[src/rtl/pdm_pkg.sv]
// Shared definitions for the PDM-to-PCM CIC decimator.
//   CIC_ORDER  : number of integrator/comb pairs (3).
//   cic_width  : accumulator width needed for a given log2 decimation ratio.
//   comb_state_t : sequencing of the time-shared comb subtractor.
//   cic_scale  : clamp the unsigned CIC result and map it to signed PCM.
package pdm_pkg;

  localparam int CIC_ORDER = 3;

  function automatic int cic_width(input int decim_log2);
    return CIC_ORDER * decim_log2 + 1;
  endfunction

  typedef enum logic [2:0] {
    IDLE,
    C1,
    C2,
    C3,
    OUT
  } comb_state_t;

  // r is the unsigned CIC result (0..R^3, acc_w bits used). The only value
  // with bit acc_w-1 set is exactly R^3, which is clamped to R^3-1 so that a
  // full-scale input lands on the largest positive code instead of wrapping.
  // The top out_w bits of the remaining fraction are kept (zero-padded on the
  // right for small ratios), and the MSB is inverted to go from offset binary
  // to two's complement.
  function automatic logic [31:0] cic_scale(input logic [63:0] r,
                                            input int acc_w,
                                            input int out_w);
    logic [63:0] frac;
    logic [63:0] scaled;
    int          frac_w;
    frac_w = acc_w - 1;
    frac   = r & ((64'd1 << frac_w) - 64'd1);
    if (r[frac_w]) frac = (64'd1 << frac_w) - 64'd1;
    if (frac_w >= out_w) scaled = frac >> (frac_w - out_w);
    else                 scaled = frac << (out_w - frac_w);
    scaled[out_w-1] = ~scaled[out_w-1];
    return scaled[31:0];
  endfunction

endpackage

[src/rtl/cic_integrator.sv]
// One modular CIC integrator: acc accumulates the zero-extended addend every
// clock and wraps silently at 2^ACC_W.
//   clk, rst : clock, asynchronous active-high reset
//   addend   : IN_W-bit unsigned input (previous stage or the PDM bit)
//   acc      : ACC_W-bit running sum
module cic_integrator #(
  parameter int IN_W  = 1,
  parameter int ACC_W = 34
) (
  input  logic             clk,
  input  logic             rst,
  input  logic [IN_W-1:0]  addend,
  output logic [ACC_W-1:0] acc
);

  always_ff @(posedge clk or posedge rst) begin
    if (rst) acc <= '0;
    else     acc <= acc + ACC_W'(addend);
  end

endmodule

[src/rtl/pdm_decimator.sv]
// 3rd-order CIC decimator turning a 1-bit density stream into signed PCM.
//   clk, rst      : clock, asynchronous active-high reset
//   data_in       : 1-bit density stream (1 counts as one, 0 as zero)
//   sample        : signed OUT_W-bit PCM sample
//   sample_valid  : sample holds a new, unconsumed value
//   sample_ready  : consumer takes sample on a cycle with sample_valid high
//   overrun       : sticky, a pending sample was overwritten
//   overrun_clr   : single-cycle clear of overrun (a same-cycle overrun wins)
module pdm_decimator
  import pdm_pkg::*;
#(
  parameter int DECIM_LOG2 = 11,
  parameter int OUT_W      = 16
) (
  input  logic                    clk,
  input  logic                    rst,
  input  logic                    data_in,
  output logic signed [OUT_W-1:0] sample,
  output logic                    sample_valid,
  input  logic                    sample_ready,
  output logic                    overrun,
  input  logic                    overrun_clr
);

  localparam int W = cic_width(DECIM_LOG2);

  logic [W-1:0] integ1, integ2, integ3;

  cic_integrator #(.IN_W(1), .ACC_W(W)) u_int1 (
    .clk(clk), .rst(rst), .addend(data_in), .acc(integ1));
  cic_integrator #(.IN_W(W), .ACC_W(W)) u_int2 (
    .clk(clk), .rst(rst), .addend(integ1), .acc(integ2));
  cic_integrator #(.IN_W(W), .ACC_W(W)) u_int3 (
    .clk(clk), .rst(rst), .addend(integ2), .acc(integ3));

  // Decimation: tick on the last count of each frame; the snapshot takes the
  // value integ3 is being updated to on that same edge.
  logic [DECIM_LOG2-1:0] decim_cnt;
  logic                  tick;
  logic [W-1:0]          snap;

  assign tick = (decim_cnt == '1);

  always_ff @(posedge clk or posedge rst) begin
    if (rst) begin
      decim_cnt <= '0;
      snap      <= '0;
    end else begin
      decim_cnt <= decim_cnt + DECIM_LOG2'(1);
      if (tick) snap <= integ3 + integ2;
    end
  end

  // Comb FSM: one shared subtractor walks the three comb stages.
  comb_state_t state, state_next;

  always_ff @(posedge clk or posedge rst) begin
    if (rst) state <= IDLE;
    else     state <= state_next;
  end

  always_comb begin
    state_next = state;
    case (state)
      IDLE:    if (tick) state_next = C1;
      C1:      state_next = C2;
      C2:      state_next = C3;
      C3:      state_next = OUT;
      OUT:     state_next = IDLE;
      default: state_next = IDLE;
    endcase
  end

  logic [W-1:0] dly1, dly2, dly3, stage_val;
  logic [W-1:0] comb_in, comb_dly, comb_diff;

  always_comb begin
    comb_in  = stage_val;
    comb_dly = dly3;
    case (state)
      C1: begin
        comb_in  = snap;
        comb_dly = dly1;
      end
      C2:      comb_dly = dly2;
      default: comb_dly = dly3;
    endcase
    comb_diff = comb_in - comb_dly;
  end

  always_ff @(posedge clk or posedge rst) begin
    if (rst) begin
      dly1      <= '0;
      dly2      <= '0;
      dly3      <= '0;
      stage_val <= '0;
    end else begin
      case (state)
        C1: begin
          dly1      <= comb_in;
          stage_val <= comb_diff;
        end
        C2: begin
          dly2      <= comb_in;
          stage_val <= comb_diff;
        end
        C3: begin
          dly3      <= comb_in;
          stage_val <= comb_diff;
        end
        default: ;
      endcase
    end
  end

  // Output stage: the first three results only prime the comb delays.
  logic [1:0]       warm;
  logic             load;
  logic             transfer;
  logic [OUT_W-1:0] scaled;

  assign load     = (state == OUT) && (warm == 2'd3);
  assign transfer = sample_valid && sample_ready;
  assign scaled   = OUT_W'(cic_scale(64'(stage_val), W, OUT_W));

  always_ff @(posedge clk or posedge rst) begin
    if (rst) begin
      warm         <= '0;
      sample       <= '0;
      sample_valid <= 1'b0;
      overrun      <= 1'b0;
    end else begin
      if (state == OUT && warm != 2'd3) warm <= warm + 2'd1;
      if (load) begin
        sample       <= scaled;
        sample_valid <= 1'b1;
      end else if (transfer) begin
        sample_valid <= 1'b0;
      end
      if (load && sample_valid && !sample_ready) overrun <= 1'b1;
      else if (overrun_clr)                      overrun <= 1'b0;
    end
  end

endmodule

[config.mk]
export PLATFORM = asap7
export DESIGN_NAME = pdm_decimator
export DESIGN_NICKNAME = d
export VERILOG_FILES = /design/src/rtl/pdm_pkg.sv /design/src/rtl/cic_integrator.sv /design/src/rtl/pdm_decimator.sv
export SDC_FILE = /design/constraint.sdc
export NUM_CORES = 1
export LEC_CHECK = 0
export ABC_AREA = 1
export BUFFER_PORTS_ARGS = -buffer_cell BUFx2_ASAP7_75t_R
export CORE_MARGIN = 1
export CORE_UTILIZATION = 45
export CORNER = TC
export DETAILED_ROUTE_END_ITERATION = 6
export GPL_TIMING_DRIVEN = 0
export PLACE_DENSITY = 0.7
export SETUP_SLACK_MARGIN = 5.0
export SLEW_MARGIN = 20
export SYNTH_ARGS = -nofsm -noshare
export SYNTH_HDL_FRONTEND = slang
export SYNTH_SLANG_ARGS = --single-unit
export TNS_END_PERCENT = 5
[constraint.sdc]
# times in ps, capacitances in fF
create_clock -name clk -period 1286 [get_ports clk]
set_input_delay 257.2 -clock clk [delete_from_list [all_inputs] [get_ports clk]]
set_output_delay 257.2 -clock clk [all_outputs]
set_load 0.5 [all_outputs]
==> results.cfg, run 1 <==
[global_routing]
grt_pass1_wl_mm = 8.75
gr-total-overflow = 0
grt_pass1_vias = 17500
grtUsagem3_pct = 18.8
grtUsagem4_pct = 1.17
grt_usage_pct = 8.65
grtUsagem2_pct = 20.9
grt.busiest_layer = M2
grt_max_degree = 50

[floorplanning]
io-pin-count = 23
die_h_um = 27.8
core-area_sq_um = 661
fp.dieW_um = 27.8
die_area_sq_um = 773
initial_core_util_pct = 45.3
placementRows = 95

[drt]
drcViolationCount = 0
post_drt_wl_per_cell_um = 1.95
drtIter0Drc = 389
wl_m3_mm = 2.86
vias = 18800
dr.pass1.iters = 4
wl_m2_mm = 2.14
ant_nets = 0
wl_m4_um = 413
via_per_inst = 6.67
drt-total-wl_mm = 5.50

[placed_design]
place_inst = 2782
dp_hpwl_mm = 4.49
gp_congestion = 0.593
io_buffer_count = 22

[run]
maxCapViolCount = 0

[power_and_ir_drop]
p_clk_share_pct = 18.1
intPower_mw = 0.720
switching_share_pct = 39.6
power_density_nw_per_um2 = 3600
pwr-share-comb_pct = 56.0
ir_drop_mv = 1.83
totalPowerFinal_mw = 1.19
seqPwrFrac_pct = 25.9
cellLeakagePower_nw = 276
p_switching_mw = 0.473

[synthesis]
synth_seq_cells = 306
ys_top_cells_by_area = DFFASRHQNx1 39%, XOR2x2 8.6%, NOR2x1 8.5%
yosysMostFrequentCell = INVx1
yosysSeqAreaShare_pct = 38.7
synth_cells = 2211
yosysTopAreaCell = DFFASRHQNx1
synthFlopType = DFFASRHQNx1
netlist_top_cells_count = 336 x INVx1, 306 x DFFASRHQNx1, 290 x NOR2x1
netlist_area_sq_um = 300
synth.avg_cell_area_sq_um = 0.136
yosys_warnings = 1
async_reset_ff_share_pct = 100
synth_top_area_share_pct = 38.7
synth_cell_types = 47

[worst_setup_path]
path_class = primary input to register
ff2ff_setup_slack_ps = 738
crit_required_ps = 1354
critPathLaunchType = primary input
crit_path_max_fanout = 5
arrival_ps = 617
crit_path_end_kind = register

[min_path]
hp-class = register to register

[sta]
period_share_pct = 42.7
hold_ws_ps = 54.8
worst_pin_slew_ps = 114
fin_worst_skew_ps = 10.8
rsz0062_at_grt = false
period_needed_ps = 550
max_freq_mhz = 1820
setup_viol = 0
slew_headroom_pct = 64.4
hold_violations = 0
drv_slew = 0

[cts]
cts-root-buf = BUFx8
clk_transition_reported_paths_ps = 16
clock-sinks = 306
cts_tree = built
cts_hold_buf = 0
postCtsSetupRepairBufs = 0
clockBufferDepth = 3
cts_buffers = 19
ctsResizeCount = 0
clk_latency_ps = 93
htreeDepth = 1

[finish]
syn_to_final_growth_pct = 10.7
drive_above_1_share_pct = 21.8
num-fill-cells = 3333
fin_nets = 2574
diodes = 0
instances_no_fill = 2815

[run_status]
outcome = completed
==> area by class of cell <==
cell class / instances / area [sq um] / share of cell area (%)
Buffer: 63 / 5.83 / 1.76
Timing Repair Buffer: 28 / 4.23 / 1.27
Clock buffer: 25 / 6.59 / 1.99
Tap cell: 238 / 6.94 / 2.09
Multi-Input combinational cell: 1497 / 163 / 49.0
Sequential cell: 306 / 116 / 35.0
Tie cell: 306 / 13.4 / 4.03
Inverter: 344 / 15.3 / 4.60
Clock inverter: 8 / 1.06 / 0.321
==> critical path, stage by stage <==
cell	delay (ps)
BUFx2	18
NAND2x1	18
NOR2x1	19
NAND2x1	21
NOR2x1	25
NAND2x1	24
NOR2x1	22
NAND2x1	27
OR4x1	31
NOR3x1	28
NAND3x1	36
NOR3x1	41
NAND2x1	21
XOR2x2	24
==> state kept, by name, summed over array words and instances (netlist names) <==
register,cells
dly1,34
dly2,34
dly3,34
snap,34
stage_val,34
u_int1.acc,34
u_int2.acc,34
u_int3.acc,34
sample,16
decim_cnt,11
state,3
warm,2
overrun,1
sample_valid,1
==> final timing paths <==
path	from	to	cells past startpoint
setup / recovery	data_in	u_int1.acc[28]	14
hold / removal	decim_cnt[0]	decim_cnt[0]	0
setup reg to reg	state[0]	stage_val[18]	18
hold reg to reg	decim_cnt[0]	decim_cnt[0]	0
max in group asynchronous	rst	stage_val[11]	4
min in group asynchronous	rst	u_int3.acc[33]	2
==> metrics by stage <==
step	setup WS [ps]	instance area, sq um	util, %	TNS, ps
after detailed placement	650	324	49.1	0
after global placement	-61.9	322	48.7	-10111
after global routing	718	332	50.2	0
after floorplan	181	313	-	0
after CTS	739	332	50.2	0
final	736	332	50.2	0
==> metal layers <==
metal,share of wire (%),up-vias
M1,-,7361
M2,39,10500
M3,52,811
M4,7.5,60
M5,1.6,0
M6,0,0
M7,0,-
==> power by group through the flow <==
stage / Clock, mW / Combinational (mW) / Sequential [mW]
floorplan: 0 / 0.616 / 0.309
global placement: 0 / 0.659 / 0.316
detailed placement: 0 / 0.669 / 0.314
CTS: 0.218 / 0.670 / 0.310
global route: 0.227 / 0.701 / 0.313
finish: 0.215 / 0.668 / 0.310
==> cell usage in the layout (no fill, tap or decap), drive strengths merged, types with 5 or more instances in the layout <==
| master | Yosys | final |
|---|---|---|
| AND2 | 129 | 129 |
| AND3 | 19 | 19 |
| AND4 | 7 | 7 |
| AO21 | 269 | 269 |
| AOI21 | 110 | 110 |
| AOI22 | 24 | 24 |
| BUF | 63 | 116 |
| DFFASRHQN | 306 | 306 |
| INV | 344 | 351 |
| NAND2 | 169 | 169 |
| NAND3 | 37 | 37 |
| NOR2 | 300 | 300 |
| NOR3 | 5 | 5 |
| OA21 | 44 | 44 |
| OAI21 | 114 | 114 |
| OAI22 | 5 | 5 |
| OR2 | 9 | 9 |
| OR3 | 19 | 19 |
| TIEHI | 1 | 306 |
| XNOR2 | 43 | 43 |
| XOR2 | 167 | 167 |
==> cells by family (layout without fill, tap and decap cells) <==
logic type	count (synthesis)	after routing	share of synthesized area, %
xor gates and xnor gates	210	210	11.3
other	1	306	0.0146
DFF	306	306	38.7
AOI/OAI and AO/OA	581	581	20.3
buffers and inverters	407	468	7.03
adders and majority gates	6	6	0.360
and+or+nand+nor	700	700	22.3
Power figures use the tool's default switching activity.
==> run 2, diff against run 1 <==
--- a/config.mk
+++ b/config.mk
@@ -5,7 +5,7 @@
 export SDC_FILE = /design/constraint.sdc
 export NUM_CORES = 1
 export LEC_CHECK = 0
-export ABC_AREA = 1
+export ABC_AREA = 0
 export BUFFER_PORTS_ARGS = -buffer_cell BUFx2_ASAP7_75t_R
 export CORE_MARGIN = 1
 export CORE_UTILIZATION = 45
==> constraint.sdc (replaced) <==
# times in ps, capacitances in fF
create_clock -name clk -period 560 [get_ports clk]
set_input_delay 112 -clock clk [delete_from_list [all_inputs] [get_ports clk]]
set_output_delay 112 -clock clk [all_outputs]
set_load 0.5 [all_outputs]
==> run 2 against run 1 <==
Critical path depth down 3. Die area down 4.9%. Worst setup slack worse by 720 ps. Sequential share of layout area up 1.8 points. First-iteration DRC count down 4.6%. Sequential power up 130%. Clock skew down 0.67 ps. Clock power up 130%. Synthesized cell count down 15%. Power up 130%. Utilization up 0.54 points. Hold slack worse by 30 ps. Largest cell class unchanged. Largest power group unchanged.
==> results.cfg, run 2 <==
[global_routing]
grt_pass1_wl_mm = 8.83
grt_usage_pct = 9.15
grt_max_degree = 82
grt_pass1_vias = 16600
gr-total-overflow = 0

[cts]
clk_latency_ps = 92
cts_tree = built
clock-sinks = 306
cts_buffers = 18
cts-root-buf = BUFx8
clk_transition_reported_paths_ps = 18
cts_hold_buf = 0
clockBufferDepth = 3
htreeDepth = 1

[worst_setup_path]
arrival_ps = 617
ff2ff_setup_slack_ps = 14
rr_endpoint = u_int1.acc[33]
crit_path_end_kind = register
path_class = register to register
worstRegToRegCells = 11
crit-reg2reg-launch = u_int1.acc[0]
crit_path_max_fanout = 5
critPathLaunchType = register
crit_required_ps = 630

[placed_design]
io_buffer_count = 22
gp_congestion = 0.604
dp_hpwl_mm = 4.42
place_ws_ps = -127

[sta]
fin_setup_tns_ps = 0
slew_headroom_pct = 47.6
setup_viol = 0
drv_slew = 0
period_needed_ps = 546
worst_pin_slew_ps = 168
period_share_pct = 97.6
hold_violations = 0
hold_ws_ps = 24.7
fin_worst_skew_ps = 10.1
worst_slack_ps = 13.6
max_freq_mhz = 1830
rsz0062_at_grt = true

[power_and_ir_drop]
cellLeakagePower_nw = 274
ir_drop_mv = 5.24
totalPowerFinal_mw = 2.70
power_density_nw_per_um2 = 8540

[floorplanning]
io-pin-count = 23
die_area_sq_um = 735
initial_core_util_pct = 45.6
placementRows = 92
die_h_um = 27.1
fp.dieW_um = 27.1
core-area_sq_um = 622

[synthesis]
synthFlopType = DFFASRHQNx1
netlist_top_cells_count = 306 x DFFASRHQNx1, 171 x OA21x2, 168 x NAND2x1
synth_cells = 1881
async_reset_ff_share_pct = 100
synth_seq_cells = 306
synth.avg_cell_area_sq_um = 0.151
netlist_area_sq_um = 284
synth_cell_types = 39
yosys_warnings = 1
yosysSeqAreaShare_pct = 40.9
yosysTopAreaCell = DFFASRHQNx1
ys_top_cells_by_area = DFFASRHQNx1 41%, XOR2x2 7.7%, OA21x2 6.1%
yosysMostFrequentCell = DFFASRHQNx1
synth_top_area_share_pct = 40.9

[drt]
vias = 18700
drt-total-wl_mm = 5.72
dr.pass1.iters = 4
post_drt_wl_per_cell_um = 2.34
drcViolationCount = 0
via_per_inst = 7.64
drtIter0Drc = 371
ant_nets = 0

[min_path]
hp-class = primary input to async pin

[finish]
drive_above_1_share_pct = 40.8
fin_nets = 2265
diodes = 0
syn_to_final_growth_pct = 11.3
mostFrequentLayoutCells = 306 x DFFASRHQNx1, 306 x TIEHIx1, 171 x OA21x2

[run]
maxCapViolCount = 0

[run_status]
outcome = completed
==> run 2: worst max path at each step <==
stage,startpoint,endpoint,slack [ps]
finish,u_int1.acc[0],u_int1.acc[33],14
global route,u_int1.acc[0],u_int1.acc[33],-2
CTS,state[0],stage_val[24],-0.4
global placement,rst,u_int1.acc[3],-133
detailed placement,data_in,u_int1.acc[33],-127
floorplan,data_in,u_int1.acc[33],-72
==> run 2: through the flow <==
stage               cell area [sq um]  instances  util [%]
floorplan                         297       2186         -
global placement                  304       2392      48.9
detailed placement                306       2396      49.2
CTS                               314       2434      50.5
global route                      316       2451      50.8
finish                            316       2451      50.8
==> run 2: worst max-delay path, stage by stage (launching register included) <==
cell and delay [ps]:
DFFASRHQNx1 55, BUFx3 26, OR4x1 44, OR4x1 40, OR5x1 46, OR4x1 42
OR4x1 40, OR4x1 49, OR5x1 55, OR5x1 54, OR3x1 37, XOR2x2 35
==> run 2: logic make-up after synthesis <==
| family | synth area share [%] |
|---|---|
| other | 0.0154 |
| flip-flops | 40.9 |
| XOR/XNOR | 11.6 |
| AO/OA/AOI/OAI | 20.0 |
| buffers and inverters | 3.56 |
| adder cells (fa/ha/maj) | 4.12 |
| AND/OR/NAND/NOR | 19.8 |
==> run 2: where the power goes <==
group	switching (mW)	internal, mW	total (mW)
registers	0.105	0.611	0.715
logic	0.642	0.850	1.49
clock network	0.227	0.263	0.490
total	0.974	1.72	2.70
==> run 2: routing by layer <==
metal / routed length [um] / track usage [%] / part of all wire (%) / vias to the layer above
M1: - / - / - / 6892
M3: 2920 / 19.2 / 51 / 923
M4: 503 / 1.80 / 8.8 / 73
M2: 2200 / 22.2 / 38 / 10800
M6: 0 / 0 / 0 / 0
M7: 0 / 0 / 0 / -
M5: 107 / 1.36 / 1.9 / 2
==> run 2: final cells by class <==
type                            count  area, sq um
Inverter                           66         3.03
Multi-Input combinational cell   1409          158
Tie cell                          306         13.4
Fill cell                        3014          306
Timing Repair Buffer               50         5.51
Buffer                             99         7.54
Tap cell                          184         5.37
Clock inverter                      3        0.248
Clock buffer                       28         7.06
Sequential cell                   306          116
==> run 2: timing repair <==
action	CTS	global route
resized for setup	10	15
setup endpoints to repair	24	18
setup buffers	7	17
endpoints found under the hold margin	0	0
pin swaps	14	11
==> run 3, diff against run 2 <==
--- a/config.mk
+++ b/config.mk
@@ -6,11 +6,11 @@
 export NUM_CORES = 1
 export LEC_CHECK = 0
 export ABC_AREA = 0
-export BUFFER_PORTS_ARGS = -buffer_cell BUFx2_ASAP7_75t_R
 export CORE_MARGIN = 1
 export CORE_UTILIZATION = 45
 export CORNER = TC
 export DETAILED_ROUTE_END_ITERATION = 6
+export DONT_BUFFER_PORTS = 1
 export GPL_TIMING_DRIVEN = 0
 export PLACE_DENSITY = 0.7
 export SETUP_SLACK_MARGIN = 5.0
==> run 3 against run 2 <==
Wire length decreased by 0.12%. Maximum frequency fell by 1.1%. Via count up 0.48%. Hold slack gained 4.1 ps. Non-clock buffer count fell by 25. Critical path type unchanged. Sequential cell count is the same. Combinational power hardly changed. Worst setup slack got worse by 6.3 ps.
==> results.cfg, run 3 (synthesis gave the netlist of run 2 again) <==
[run_status]
outcome = completed

[floorplanning]
initial_core_util_pct = 45.6
io-pin-count = 23
core-area_sq_um = 622
die_area_sq_um = 735
die_h_um = 27.1
placementRows = 92
fp.dieW_um = 27.1

[worst_setup_path]
ff2ff_setup_slack_ps = 7
rr_endpoint = stage_val[24]
path_class = register to register
arrival_ps = 620
crit_required_ps = 628
critPathLaunchType = register
crit-reg2reg-launch = state[1]
crit_path_max_fanout = 10
worstRegToRegCells = 15
crit_path_end_kind = register

[sta]
rsz0062_at_grt = true
slew_headroom_pct = 35.4
drv_slew = 0
period_needed_ps = 553
max_freq_mhz = 1810
worst_pin_slew_ps = 207
worst_slack_ps = 7.32
fin_worst_skew_ps = 9.11
hold_ws_ps = 28.9
setup_viol = 0
hold_violations = 0
period_share_pct = 98.7
fin_setup_tns_ps = 0

[power_and_ir_drop]
seqPwrFrac_pct = 26.5
p_switching_mw = 0.973
intPower_mw = 1.72
p_clk_share_pct = 18.4
cellLeakagePower_nw = 270
power_density_nw_per_um2 = 8580
ir_drop_mv = 5.15
switching_share_pct = 36.1
pwr-share-comb_pct = 55.0

[finish]
final_cell_area_sq_um = 314
diodes = 0
drive_above_1_share_pct = 40.3
num-fill-cells = 3062
multi_input_area_sq_um = 158
regArea_sq_um = 116
mostFrequentLayoutCells = 306 x DFFASRHQNx1, 306 x TIEHIx1, 171 x OA21x2
fin_nets = 2241
syn_to_final_growth_pct = 10.8
fin_util_pct = 50.5

[cts]
cts_tree = built
clockBufferDepth = 3
clk_transition_reported_paths_ps = 16
clk_latency_ps = 91
htreeDepth = 1
cts_buffers = 19
clock-sinks = 306
cts-root-buf = BUFx8

[global_routing]
gr-total-overflow = 0
grtUsagem3_pct = 19.2
grtUsagem2_pct = 22.1
grt_pass1_vias = 16600
grt.busiest_layer = M2
grt_pass1_wl_mm = 8.82
grtUsagem4_pct = 1.95
grt_max_degree = 87
grt_usage_pct = 9.13

[placed_design]
dp_hpwl_mm = 4.38
io_buffer_count = 0
dpl_cell_area_sq_um = 304
gp_congestion = 0.614
place_ws_ps = -108

[drt]
dr.pass1.iters = 4
drtIter0Drc = 446
post_drt_wl_per_cell_um = 2.35
ant_nets = 0
vias = 18800
drt-total-wl_mm = 5.72
drcViolationCount = 0
via_per_inst = 7.75

[run]
maxCapViolCount = 0

[min_path]
hp-class = primary input to async pin
-- run 3: critical path, stage by stage (launching register included) --
cell and delay [ps]:
DFFASRHQNx1 55, BUFx2 32, BUFx2 39, BUFx2 41, AND3x1 27, OAI21x1 20, AND2x2 26, FAx1 20
OA31x2 35, OAI22x1 20, AOI211x1 29, OR2x2 34, AO221x1 40, AO221x2 49, XOR2x2 39, OA21x2 20
-- run 3: worst max-delay path by stage --
| stage | from | to | slack, ps | depth (start not counted) |
|---|---|---|---|---|
| after floorplan | data_in | u_int1.acc[33] | -72 | 11 |
| after global placement | rst | decim_cnt[4] | -124 | 1 |
| after detailed placement | data_in | u_int1.acc[33] | -108 | 11 |
| after CTS | state[0] | stage_val[24] | -3 | 14 |
| after global routing | u_int1.acc[0] | u_int1.acc[33] | -4 | 11 |
| final | state[1] | stage_val[24] | 7 | 15 |
-- run 3: cell type report --
type	instances	area share [%]
Multi-Input combinational cell	1409	50.2
Tie cell	306	4.26
Timing Repair Buffer	26	1.16
Clock buffer	30	2.30
Tap cell	184	1.71
Inverter	66	0.965
Buffer	98	2.34
Clock inverter	3	0.162
Sequential cell	306	36.9
-- run 3: layer usage --
| layer | vias to the layer above | share of wire (%) | routed length, um |
|---|---|---|---|
| M1 | 6846 | - | - |
| M2 | 10900 | 38 | 2200 |
| M3 | 967 | 51 | 2930 |
| M4 | 67 | 8.8 | 501 |
| M5 | 2 | 1.5 | 86 |
| M6 | 0 | 0 | 0 |
| M7 | - | 0 | 0 |
-- run 3: what timing repair did --
| item | 4_1_cts | 5_1_grt |
|---|---|---|
| setup buffers | 7 | 14 |
| hold buffers | 1 | 0 |
| endpoints found under the hold margin | 12 | 0 |
| setup endpoints to repair | 25 | 16 |
| pin swaps | 15 | 9 |
| gates resized for setup | 11 | 10 |
-- run 3: power groups by stage --
stage	Sequential (mW)	Clock (mW)	Combinational [mW]
finish	0.716	0.497	1.49
detailed placement	0.729	0	1.49
global placement	0.729	0	1.47
CTS	0.718	0.504	1.49
global route	0.725	0.523	1.55
floorplan	0.713	0	1.38
-- run 3: through the flow --
stage / total power, mW / instances
after global placement: 2.20 / 2370
after CTS: 2.71 / 2415
after floorplan: 2.09 / 2186
final: 2.70 / 2428
after detailed placement: 2.21 / 2374
after global routing: 2.80 / 2428
